## config.mk

```make
export PLATFORM = asap7
export DESIGN_NAME = seg_pair_monitor
export DESIGN_NICKNAME = d
export VERILOG_FILES = /design/src/rtl/seg_pkg.sv /design/src/rtl/seg7_to_bcd.sv /design/src/rtl/seg_pair_monitor.sv
export SDC_FILE = /design/constraint.sdc
export NUM_CORES = 1
export LEC_CHECK = 0
export ABC_AREA = 1
export ABC_CLOCK_PERIOD_IN_PS = 950
export BUFFER_PORTS_ARGS = -buffer_cell BUFx4_ASAP7_75t_R
export CAP_MARGIN = 20
export CORE_ASPECT_RATIO = 2
export CORE_UTILIZATION = 25
export CORNER = WC
export CTS_BUF_LIST = BUFx4_ASAP7_75t_R
export DETAILED_ROUTE_END_ITERATION = 8
export HOLD_SLACK_MARGIN = 15.0
export MAX_ROUTING_LAYER = M5
export PLACE_DENSITY = 0.41
export SLEW_MARGIN = 20
export SYNTH_ARGS = -nofsm -noshare
export SYNTH_HDL_FRONTEND = slang
export SYNTH_HIERARCHICAL = 1
export SYNTH_MINIMUM_KEEP_SIZE = 0
export SYNTH_SLANG_ARGS = --single-unit
```

## constraint.sdc

```tcl
# times in ps, capacitances in fF
create_clock -name clock50M -period 950 [get_ports clock50M]
set_input_delay 0 -clock clock50M [delete_from_list [all_inputs] [get_ports clock50M]]
set_output_delay 0 -clock clock50M [all_outputs]
set_load 10 [all_outputs]
```

## src/rtl/seg_pkg.sv

```systemverilog
// Shared constants for the seven-segment pair monitor: active-low digit codes
// (dp off) and the tracking FSM state type.
package seg_pkg;

  localparam logic [7:0] SEG_0     = 8'hC0;
  localparam logic [7:0] SEG_1     = 8'hF9;
  localparam logic [7:0] SEG_2     = 8'hA4;
  localparam logic [7:0] SEG_3     = 8'hB0;
  localparam logic [7:0] SEG_4     = 8'h99;
  localparam logic [7:0] SEG_5     = 8'h92;
  localparam logic [7:0] SEG_6     = 8'h82;
  localparam logic [7:0] SEG_7     = 8'hF8;
  localparam logic [7:0] SEG_8     = 8'h80;
  localparam logic [7:0] SEG_9     = 8'h90;
  localparam logic [7:0] SEG_BLANK = 8'hFF;

  typedef enum logic {
    ST_WAIT_FIRST = 1'b0,
    ST_TRACK      = 1'b1
  } state_t;

endpackage

```

## src/rtl/seg7_to_bcd.sv

```systemverilog
// Combinational decode of one active-low seven-segment byte to a BCD digit.
// Anything outside the ten digit codes (including a lit dp or blank) is illegal.
module seg7_to_bcd
  import seg_pkg::*;
(
  input  logic [7:0] i_seg,
  output logic [3:0] o_digit,
  output logic       o_legal
);

  always_comb begin
    o_digit = 4'd0;
    o_legal = 1'b1;
    case (i_seg)
      SEG_0:   o_digit = 4'd0;
      SEG_1:   o_digit = 4'd1;
      SEG_2:   o_digit = 4'd2;
      SEG_3:   o_digit = 4'd3;
      SEG_4:   o_digit = 4'd4;
      SEG_5:   o_digit = 4'd5;
      SEG_6:   o_digit = 4'd6;
      SEG_7:   o_digit = 4'd7;
      SEG_8:   o_digit = 4'd8;
      SEG_9:   o_digit = 4'd9;
      default: o_legal = 1'b0;
    endcase
  end

endmodule

```

## src/rtl/seg_pair_monitor.sv

```systemverilog
// Watches a two-digit seven-segment display, accepts a reading once it has been
// stable long enough, and flags undecodable pairs and breaks in the +1 sequence.
module seg_pair_monitor
  import seg_pkg::*;
#(
  parameter int STABLE_CYCLES = 4,
  parameter int MAX_VALUE     = 15
) (
  input  logic       clock50M,
  input  logic       reset,
  input  logic [7:0] seg1,
  input  logic [7:0] seg0,
  output logic [4:0] value,
  output logic       value_valid,
  output logic       pattern_error,
  output logic       seq_error,
  output logic [7:0] err_count
);

  logic [15:0] r_sync1, r_sync2, r_hold;
  logic [8:0]  r_cnt;
  state_t      r_state, w_state_next;
  logic [4:0]  r_value, w_value_next;
  logic        r_valid, w_valid_next;
  logic        r_perr, w_perr_next;
  logic        r_serr, w_serr_next;
  logic [7:0]  r_errcnt, w_errcnt_next;

  logic [3:0]  w_tens, w_units;
  logic        w_tens_legal, w_units_legal;
  logic [4:0]  w_dec_value, w_expect;
  logic        w_legal, w_accept;

  // Count 1..STABLE_CYCLES then park one above so each stable period accepts once.
  // A zero count (after reset) stays idle until the synchronized word changes.
  always_ff @(posedge clock50M) begin
    if (reset) begin
      r_sync1 <= '0;
      r_sync2 <= '0;
      r_hold  <= '0;
      r_cnt   <= '0;
    end else begin
      r_sync1 <= {seg1, seg0};
      r_sync2 <= r_sync1;
      if (r_sync2 != r_hold) begin
        r_hold <= r_sync2;
        r_cnt  <= 9'd1;
      end else if (r_cnt != 9'd0 && r_cnt <= 9'(STABLE_CYCLES)) begin
        r_cnt <= r_cnt + 9'd1;
      end
    end
  end

  assign w_accept = (r_cnt == 9'(STABLE_CYCLES));

  seg7_to_bcd u_dec_tens  (.i_seg(r_hold[15:8]), .o_digit(w_tens),  .o_legal(w_tens_legal));
  seg7_to_bcd u_dec_units (.i_seg(r_hold[7:0]),  .o_digit(w_units), .o_legal(w_units_legal));

  assign w_dec_value = 5'(w_tens) * 5'd10 + 5'(w_units);
  assign w_legal     = w_tens_legal && w_units_legal && (w_tens <= 4'd1)
                       && (w_dec_value <= 5'(MAX_VALUE));
  assign w_expect    = (r_value == 5'(MAX_VALUE)) ? 5'd0 : r_value + 5'd1;

  always_comb begin
    w_state_next = r_state;
    w_value_next = r_value;
    w_valid_next = 1'b0;
    w_perr_next  = 1'b0;
    w_serr_next  = 1'b0;
    if (w_accept) begin
      if (!w_legal) begin
        w_perr_next = 1'b1;
      end else if (r_state == ST_WAIT_FIRST) begin
        w_value_next = w_dec_value;
        w_valid_next = 1'b1;
        w_state_next = ST_TRACK;
      end else if (w_dec_value != r_value) begin
        // Out-of-sequence values still load so tracking resyncs to the display.
        w_value_next = w_dec_value;
        w_valid_next = 1'b1;
        w_serr_next  = (w_dec_value != w_expect);
      end
    end
    w_errcnt_next = r_errcnt;
    if ((w_perr_next || w_serr_next) && r_errcnt != 8'hFF)
      w_errcnt_next = r_errcnt + 8'd1;
  end

  always_ff @(posedge clock50M) begin
    if (reset) r_state <= ST_WAIT_FIRST;
    else       r_state <= w_state_next;
  end

  always_ff @(posedge clock50M) begin
    if (reset) begin
      r_value  <= '0;
      r_valid  <= 1'b0;
      r_perr   <= 1'b0;
      r_serr   <= 1'b0;
      r_errcnt <= '0;
    end else begin
      r_value  <= w_value_next;
      r_valid  <= w_valid_next;
      r_perr   <= w_perr_next;
      r_serr   <= w_serr_next;
      r_errcnt <= w_errcnt_next;
    end
  end

  assign value         = r_value;
  assign value_valid   = r_valid;
  assign pattern_error = r_perr;
  assign seq_error     = r_serr;
  assign err_count     = r_errcnt;

endmodule

```

==> impl_metrics.csv, run 1 <==
group,metric,value,unit
outcome,status,"completed",
floorplanning,die-area,298,um^2
cts,cts.sinks,74,
synth,synth_compound_area_frac,0.104,
timing,finalSetupViolCount,0,
finish,syn_to_final_growth,21.7,%
worst_setup_path,cp_num_cells,19,
routing,wire_per_inst,1.33,um
synth,synth_area,57.5,um^2
cts,clk_pin_slew,35,ps
cts,clockRootBuffer,"BUFx4",
global_route,grt.overflow.total,0,
synth,yosys_warnings,34,
routing,drt_first_pass_iters,4,
synth,avgSynthCellArea,0.131,um^2
worst_setup_path,crit_chain,"INVx1, INVx2, NOR2x2, NAND2x1, OR3x1, NAND3x1, NAND2x1, FAx1, INVx1, FAx1, XOR2x2, XOR2x2, NAND2x1, NOR2x1, NAND2x1, NOR2x1, OAI21x1, OAI21x1, AOI21x1",
synth,async_flop_share,0,
worst_setup_path,slowest_delay,135,ps
finish,final_cell_mix,"NOR2x1, DFFHQNx1, INVx1",
cts,htree_levels,3,
global_route,grt_pass1_vias,3553,
min_path,hold_class,"in2reg",
floorplanning,die_y,23.4,um
routing,drt_iter0_drc,48,
placement,portBuffers,33,
timing,worst_pin_slew,184,ps
timing,period_share,0.940,
finish,nets,552,
worst_setup_path,startpoint_type,"register",
worst_setup_path,worstSetupEndpointType,"register",
routing,vias,3371,
placement,dp_hpwl,756,um
worst_setup_path,cp_data_required_time,1025,ps
floorplanning,initial_utilization,0.252,
pwr,ir_drop,0.448,mV
cts,clock_path_buffers,2,
cts,cts_resized,0,
routing,drc,0,
timing,slew_viol_final,0,
finish,drive_gt1_frac,0.382,
synth,syn_nets,459,
finish,final_cells,694,
run,max_cap_violations,0,
pwr,p_leak,0.879,uW
worst_setup_path,critPathMostFrequentCell,"NAND2x1",
synth,ys_seq_area_frac,0.375,
timing,fmax,1120,MHz
floorplanning,core,228,um^2
synth,syn_inst,439,
routing,viasPerCell,4.86,
finish,insertedDiodeCount,0,
min_path,hold_depth,4,
worst_setup_path,critical_path_buf_inv_count,3,
cts,numCtsBuffers,9,
synth,ys.flop_type,"DFFHQNx1",
worst_setup_path,r2r_cells,19,
worst_setup_path,r2r_end,"err_count[6]",
routing,ant_nets,0,
timing,skew,6.00,ps
global_route,grtUsageTotal,0.0540,
worst_setup_path,crit_start,"r_hold[15]",
timing,fin_crit,893,ps
synth,netlist-cell-type-count,33,
synth,ys_ff_latch,74,
worst_setup_path,reg2reg_from,"r_hold[15]",
synth,synth_comb_area_leader,"simple AND/OR/NAND/NOR gates",
min_path,whs_endpoint,"r_sync2[10]",
worst_setup_path,path_class,"reg2reg",
synth,synth_top_area_frac,0.375,
pwr,power_density,1880,nW/um^2
placement,placedCellCount,622,
timing,hold_viol,0,
floorplanning,die_w,12.7,um
floorplanning,rows,79,
timing,slew_headroom,0.424,
global_route,grt_pass1_wl,1550,um
placement,gp_congestion,0.562,
cts,cts_tree,"built",
worst_setup_path,r2r_slack,57,ps
synth,yosysTopAreaCell,"DFFHQNx1",
cts,worstSkewPairLatency,96,ps
floorplanning,io_pins,34,
synth,synthAdderAreaFrac,0.00710,
worst_setup_path,critical_path.top_delay_family,"simple AND/OR/NAND/NOR gates",
worst_setup_path,crit_arrival,967,ps
synth,netlist_top_cells_area,"DFFHQNx1, NOR2x1, XOR2x2",
min_path,holdCritStartpoint,"reset",
worst_setup_path,critPathMaxFanout,8,
routing,routed_wl,921,um
global_route,grt_max_degree,32,
timing,setup_tns,0,ps
synth,synth-simple-area-share,0.345,
cts,postCtsSetupBuffers,0,
finish,layout_commonest_cell,"NOR2x1",
synth,synth_xor_area_frac,0.0905,
timing,rsz0062_at_grt,"no",
worst_setup_path,critPathSlowestCell,"FAx1",
-- where the power goes --
group	switching (uW)	total [uW]	internal, uW
Combinational	6.51	15.2	8.03
Clock	25.7	41.0	15.3
Sequential	1.21	75.3	73.9
-- metrics by stage --
| step | utilization | instance area, um^2 | power (uW) | setup slack, ps | hold WS [ps] |
|---|---|---|---|---|---|
| CTS | 0.305 | 69.6 | 133 | 44.4 | 15.2 |
| floorplan | - | 57.5 | 88.4 | 140 | 10.9 |
| detailed placement | 0.283 | 64.5 | 90.6 | 48.3 | 49.3 |
| global placement | 0.283 | 64.5 | 90.5 | 56.3 | 49.3 |
| finish | 0.307 | 70.0 | 132 | 57.2 | 19.9 |
| global route | 0.307 | 70.0 | 136 | 1.43 | 15.0 |
-- worst max-delay path by stage --
| stage | to | slack, ps |
|---|---|---|
| after floorplan | err_count[6] | 140 |
| after global placement | err_count[6] | 56 |
| after detailed placement | err_count[6] | 48 |
| after CTS | err_count[6] | 44 |
| after global routing | err_count[6] | 1 |
| final | err_count[6] | 57 |
-- layer usage --
layer / global-route usage / vias to the layer above / wire length (um)
M1: - / 1508 / -
M2: 0.0648 / 1771 / 299
M3: 0.0994 / 69 / 549
M4: 0.0121 / 23 / 31
M5: 0.0224 / 0 / 41
M6: - / 0 / 0
M7: - / - / 0
-- synthesized netlist by cell type, types with 5 or more instances --
| cell type | instances |
|---|---|
| AND2x2 | 35 |
| AND3x1 | 6 |
| AOI21x1 | 21 |
| BUFx2 | 5 |
| DFFHQNx1 | 74 |
| INVx1 | 60 |
| INVx2 | 12 |
| NAND2x1 | 32 |
| NAND2x2 | 7 |
| NAND3x1 | 15 |
| NOR2x1 | 78 |
| NOR2x2 | 9 |
| NOR3x1 | 5 |
| OAI21x1 | 15 |
| OR3x1 | 7 |
| XNOR2x2 | 5 |
| XOR2x2 | 22 |
-- logic make-up after synthesis --
family / count (synthesis)
flip-flops: 74
XOR/XNOR: 32
AO/OA/AOI/OAI: 51
adder cells (fa/ha/maj): 2
buffers and inverters: 82
AND/OR/NAND/NOR: 198
-- what timing repair did --
action / CTS / global route
endpoints found under the setup margin: 0 / 0
hold endpoints to repair: 56 / 5
hold buffers: 52 / 5
-- final cells by class --
type | instances | area (um^2)
Fill cell | 1081 | 158
Multi-Input combinational cell | 283 | 31.4
Sequential cell | 74 | 21.6
Timing Repair Buffer | 92 | 7.67
Tap cell | 158 | 4.61
Inverter | 72 | 3.32
Clock buffer | 9 | 0.919
Clock inverter | 6 | 0.437
-- worst reg2reg max path, stage by stage, from the launching register on --
cell and delay [ps]:
DFFHQNx1 90, INVx1 29, INVx2 18, NOR2x2 30
NAND2x1 27, OR3x1 50, NAND3x1 47, NAND2x1 29
FAx1 33, INVx1 29, FAx1 135, XOR2x2 71
XOR2x2 44, NAND2x1 28, NOR2x1 23, NAND2x1 22
NOR2x1 20, OAI21x1 84, OAI21x1 45, AOI21x1 22
-- sequential cells by signal (all words and copies together) (netlist names) --
signal / count
r_hold: 16
r_state: 1
pattern_error: 1
r_sync2: 16
err_count: 8
value: 5
seq_error: 1
r_sync1: 16
value_valid: 1
r_cnt: 9
(Power assumes the default switching activity.)
==> run 2, diff against run 1 <==
==> constraint.sdc (replaced) <==
# times in ps, capacitances in fF
create_clock -name clock50M -period 950 [get_ports clock50M]
set_input_delay 95 -clock clock50M [delete_from_list [all_inputs] [get_ports clock50M]]
set_output_delay 95 -clock clock50M [all_outputs]
set_load 10 [all_outputs]
==> run 2 against run 1 <==
Compared with the run above: cell count down 8.2%; die area is the same; hold slack better by 19 ps; clock skew barely moved; sequential share of layout area grew 1.9 points; utilization is 1.8 points lower; global-route usage shrank 0.13 points; routed wire length shrank 2.9%; setup slack got worse by 0.50 ps; sequential cell count is the same; cell area shrank 5.9%; largest cell class unchanged.
==> impl_metrics.csv, run 2 (synthesis results as in run 1) <==
group,metric,value,unit
timing,worst_pin_slew,212,ps
cts,hold_buffers,0,
worst_setup_path,r2r_cells,19,
routing,drt_iter0_drc,52,
placement,gp_congestion,0.562,
floorplanning,initial_utilization,0.252,
cts,clockRootBuffer,"BUFx4",
timing,rsz0062_at_grt,"no",
finish,syn_to_final_growth,14.5,%
finish,nets,495,
timing,fin_crit,893,ps
finish,layout_commonest_cell,"NOR2x1",
cts,postCtsSetupBuffers,0,
run,max_cap_violations,0,
routing,wire_per_inst,1.40,um
placement,postPlaceCellArea,64.5,um^2
timing,fmax,1120,MHz
worst_setup_path,cp_data_required_time,1024,ps
timing,skew,5.99,ps
floorplanning,die_y,23.4,um
floorplanning,die_w,12.7,um
routing,drc,0,
placement,dp_hpwl,756,um
timing,period_share,0.940,
routing,drt_first_pass_iters,4,
finish,fillCellCount,1068,
timing,setup_ws,56.7,ps
floorplanning,die-area,298,um^2
worst_setup_path,path_class,"reg2reg",
cts,htree_levels,3,
finish,stdcell_area,65.8,um^2
global_route,grt_pass1_wl,1500,um
finish,reg.largest.list,"r_hold: 16 flops, r_sync1: 16 flops, r_sync2: 16 flops",
placement,portBuffers,33,
timing,finalSetupViolCount,0,
worst_setup_path,worstSetupEndpointType,"register",
worst_setup_path,critPathMaxFanout,8,
outcome,status,"completed",
pwr,p_leak,0.819,uW
routing,viasPerCell,4.90,
timing,setup_tns,0,ps
cts,cts.sinks,74,
floorplanning,io_pins,34,
pwr,power_density,1950,nW/um^2
placement,place_ws,48.3,ps
cts,worstSkewPairLatency,96,ps
worst_setup_path,startpoint_type,"register",
finish,insertedDiodeCount,0,
pwr,ir_drop,0.437,mV
cts,clock_path_buffers,2,
timing,finalHoldWorstSlack,39.1,ps
cts,cts_tree,"built",
cts,clk_pin_slew,36,ps
global_route,grt_pass1_vias,3334,
routing,ant_nets,0,
global_route,grt.overflow.total,0,
floorplanning,rows,79,
finish,final_cell_mix,"NOR2x1, DFFHQNx1, INVx1",
timing,hold_viol,0,
global_route,grtUsageTotal,0.0527,
cts,cts_resized,0,
min_path,hold_class,"in2reg",
floorplanning,core,228,um^2
global_route,grt_max_degree,43,
timing,slew_viol_final,0,
routing,vias,3123,
routing,routed_wl,894,um
timing,slew_headroom,0.337,
min_path,hold_depth,2,
worst_setup_path,crit_arrival,968,ps
finish,drive_gt1_frac,0.309,
cts,numCtsBuffers,9,
==> run 2: cell count changes in the layout (fill, tap and decap cells not counted), sizes merged <==
cell,previous run,this run
BUF,101,44
==> run 2: power breakdown <==
| part | total, uW | internal [uW] | switching [uW] |
|---|---|---|---|
| Sequential | 75.3 | 73.9 | 1.20 |
| Clock | 40.8 | 15.3 | 25.5 |
| Combinational | 12.2 | 5.73 | 5.83 |
| Total | 128 | 94.9 | 32.5 |
==> run 2: final timing paths <==
check / start / end / slack, ps
setup / recovery: r_hold[15] / err_count[6] / 57
hold / removal: seg0[6] / r_sync1[6] / 39
setup reg to reg: r_hold[15] / err_count[6] / 57
hold reg to reg: r_sync1[1] / r_sync2[1] / 67
==> run 2: layer usage <==
metal | wire length, um | GRT usage
M2 | 297 | 0.0659
M3 | 521 | 0.0942
M4 | 31 | 0.0120
M5 | 43 | 0.0228
M6 | 0 | -
M7 | 0 | -
==> run 2: final cells by class <==
type                            instances  area [um^2]  share of cell area
Multi-Input combinational cell        283         31.4               0.478
Sequential cell                        74         21.6               0.328
Tap cell                              158         4.61              0.0700
Timing Repair Buffer                   35         3.51              0.0534
Inverter                               72         3.32              0.0505
Clock buffer                            9        0.919              0.0140
Clock inverter                          6        0.437             0.00665
==> run 2: per-stage QoR <==
step,instances,total power [uW],utilization
floorplan,439,88.4,-
global placement,622,90.5,0.283
detailed placement,622,90.6,0.283
CTS,637,130,0.289
global route,637,133,0.289
finish,637,128,0.289
==> run 2: worst max-delay path, stage by stage (launching register included) <==
cell and delay (ps):
DFFHQNx1 90, INVx1 29, INVx2 18, NOR2x2 30, NAND2x1 26, OR3x1 50, NAND3x1 46, NAND2x1 28
FAx1 33, INVx1 29, FAx1 135, XOR2x2 71, XOR2x2 44, NAND2x1 27, NOR2x1 23, NAND2x1 21
NOR2x1 20, OAI21x1 84, OAI21x1 43, AOI21x1 22
==> run 3, diff against run 2 <==
--- a/config.mk
+++ b/config.mk
@@ -6,13 +6,13 @@
 export NUM_CORES = 1
 export LEC_CHECK = 0
 export ABC_AREA = 1
-export ABC_CLOCK_PERIOD_IN_PS = 950
 export BUFFER_PORTS_ARGS = -buffer_cell BUFx4_ASAP7_75t_R
 export CAP_MARGIN = 20
 export CORE_ASPECT_RATIO = 2
 export CORE_UTILIZATION = 25
 export CORNER = WC
 export CTS_BUF_LIST = BUFx4_ASAP7_75t_R
+export CTS_CLUSTER_SIZE = 25
 export DETAILED_ROUTE_END_ITERATION = 8
 export HOLD_SLACK_MARGIN = 15.0
 export MAX_ROUTING_LAYER = M5
@@ -20,6 +20,4 @@
 export SLEW_MARGIN = 20
 export SYNTH_ARGS = -nofsm -noshare
 export SYNTH_HDL_FRONTEND = slang
-export SYNTH_HIERARCHICAL = 1
-export SYNTH_MINIMUM_KEEP_SIZE = 0
 export SYNTH_SLANG_ARGS = --single-unit
==> run 3 against run 2 <==
Compared with the run above: sequential share of layout area shrank 0.45 points; clock skew is 1.0 ps higher; largest cell class unchanged; count of clock-buffer cells in the layout did not move; sequential cell count is the same; non-clock buffer count is the same; total power up 3.0%; cell count increased by 1.7%; register-to-register slack worse by 3 ps; first-iteration DRC count decreased by 12%; highest routed layer unchanged.
==> impl_metrics.csv, run 3 <==
group,metric,value,unit
outcome,status,"completed",
worst_setup_path,reg2reg_from,"r_hold[5]",
floorplanning,io_pins,34,
timing,setup_ws,53.2,ps
worst_setup_path,r2r_slack,53,ps
synth,netlist_top_cells_area,"DFFHQNx1, NOR2x1, NAND2x1",
pwr,power_density,1980,nW/um^2
timing,hold_viol,0,
routing,drt_first_pass_iters,2,
placement,place_ws,54.6,ps
global_route,grt_pass1_wl,1630,um
synth,ys_top_cells_by_count,"NOR2x1, DFFHQNx1, INVx1",
placement,portBuffers,33,
synth,ys_ff_latch,74,
synth,yosysTopAreaCell,"DFFHQNx1",
synth,ys.flop_type,"DFFHQNx1",
worst_setup_path,cp-endpoint,"err_count[2]",
finish,insertedDiodeCount,0,
timing,period_share,0.944,
synth,syn_inst,454,
synth,ys_seq_area_frac,0.371,
floorplanning,core,229,um^2
floorplanning,rows,79,
finish,nets,505,
floorplanning,die-area,301,um^2
routing,drc,0,
worst_setup_path,r2r_end,"err_count[2]",
worst_setup_path,crit_arrival,984,ps
floorplanning,die_y,23.6,um
worst_setup_path,crit_start,"r_hold[5]",
pwr,ir_drop,0.528,mV
global_route,grtUsageTotal,0.0580,
cts,hold_buffers,0,
synth,synth_area,58.1,um^2
timing,skew,7.03,ps
timing,finalHoldWorstSlack,36.2,ps
finish,layout_commonest_cell,"NOR2x1",
finish,reg.largest.list,"r_hold: 16 flops, r_sync1: 16 flops, r_sync2: 16 flops",
synth,netlist-cell-type-count,30,
global_route,grt_pass1_vias,3323,
routing,ant_nets,0,
synth,syn_nets,474,
global_route,grt_max_degree,43,
global_route,grt.overflow.total,0,
timing,fin_crit,897,ps
pwr,p_leak,0.817,uW
timing,slew_viol_final,0,
worst_setup_path,worstSetupEndpointType,"register",
run,max_cap_violations,0,
timing,rsz0062_at_grt,"no",
finish,drive_gt1_frac,0.263,
timing,slew_headroom,0.327,
worst_setup_path,critPathMaxFanout,6,
cts,worstSkewPairLatency,96,ps
cts,numCtsBuffers,9,
routing,routed_wl,1020,um
synth,yosys_warnings,1,
cts,htree_levels,3,
routing,drt_iter0_drc,46,
worst_setup_path,cp_data_required_time,1038,ps
finish,final_cell_mix,"NOR2x1, DFFHQNx1, INVx1",
routing,vias,3274,
routing,viasPerCell,5.05,
finish,syn_to_final_growth,14.9,%
timing,setup_tns,0,ps
cts,clockRootBuffer,"BUFx4",
min_path,hold_depth,2,
floorplanning,initial_utilization,0.253,
timing,fmax,1120,MHz
timing,finalSetupViolCount,0,
cts,clk_pin_slew,40,ps
synth,synth_top_area_frac,0.371,
timing,worst_pin_slew,215,ps
min_path,hold_class,"in2reg",
synth,avgSynthCellArea,0.128,um^2
cts,cts_tree,"built",
placement,dp_hpwl,862,um
worst_setup_path,r2r_cells,21,
cts,cts.sinks,74,
synth,async_flop_share,0,
cts,cts_resized,0,
cts,postCtsSetupBuffers,0,
worst_setup_path,path_class,"reg2reg",
synth,synthMostInstantiatedCell,"NOR2x1",
placement,gp_congestion,0.556,
floorplanning,die_w,12.8,um
routing,wire_per_inst,1.58,um
cts,clock_path_buffers,2,
worst_setup_path,startpoint_type,"register",
## run 3: cell count changes in the layout (fill, tap and decap cells not counted), sizes merged, moves of 8 or more
| cell | before | now |
|---|---|---|
| NAND2 | 39 | 60 |
| XOR2 | 26 | 8 |
| INV | 78 | 67 |
| AND3 | 6 | 16 |
| XNOR2 | 6 | 15 |
| AOI21 | 21 | 29 |
| NAND3 | 15 | 7 |
## run 3: worst max-delay path, cell delays in order (launching register included)
cell and delay (ps):
DFFHQNx1 104, INVx1 48, NAND2x2 27, NOR2x1 29
NAND2x1 19, NAND2x1 28, NOR2x2 36, INVx2 22
NAND2x1 29, FAx1 39, INVx1 27, FAx1 134
XOR2x2 73, XNOR2x2 55, NOR2x1 15, INVx1 15
NOR2x1 21, OAI21x1 34, NAND3x1 40, AOI21x1 41
NAND2x1 34, AOI21x1 17
## run 3: report_power, final
group	internal (uW)	switching, uW
Combinational	5.72	5.50
Sequential	73.8	1.74
Clock	16.5	28.1
Total	96.0	35.3
## run 3: logic make-up after synthesis
family | synth area share
AO/OA/AOI/OAI | 0.139
XOR/XNOR | 0.0635
adder cells (fa/ha/maj) | 0.00703
buffers and inverters | 0.0730
flip-flops | 0.371
AND/OR/NAND/NOR | 0.346
## run 3: how the worst min path moves through the flow
stage / start / to / slack (ps)
after floorplan: r_sync1[0] / r_sync2[0] / 72
after global placement: r_sync1[0] / r_sync2[0] / 72
after detailed placement: r_sync1[2] / r_sync2[2] / 72
after CTS: seg1[6] / r_sync1[14] / 30
after global routing: seg1[4] / r_sync1[12] / 23
final: seg1[6] / r_sync1[14] / 36
## run 3: final cells by class
cell class / count / area [um^2]
well taps: 158 / 4.61
clock inverters: 7 / 1.04
flip-flops and latches: 74 / 21.6
repair buffers: 35 / 3.51
clock buffers: 9 / 0.919
inverters: 62 / 2.81
fillers: 1109 / 162
multi-input cells: 303 / 32.3
## run 3: through the flow
| step | cells | total power, uW | utilization | cell area (um^2) |
|---|---|---|---|---|
| 2_1_floorplan | 454 | 88.5 | - | 58.1 |
| 3_3_place_gp | 632 | 90.7 | 0.283 | 64.8 |
| 3_5_place_dp | 632 | 90.7 | 0.283 | 64.8 |
| 4_1_cts | 648 | 134 | 0.291 | 66.7 |
| 5_1_grt | 648 | 137 | 0.291 | 66.7 |
| 6_report | 648 | 132 | 0.291 | 66.7 |
## run 3: per-layer routing
layer  up-vias  GRT usage  routed length [um]
M1        1472          -                   -
M5           0     0.0218                  41
M4          26     0.0112                  27
M3          63      0.106                 615
M7           -          -                   0
M6           0          -                   0
M2        1713     0.0749                 338
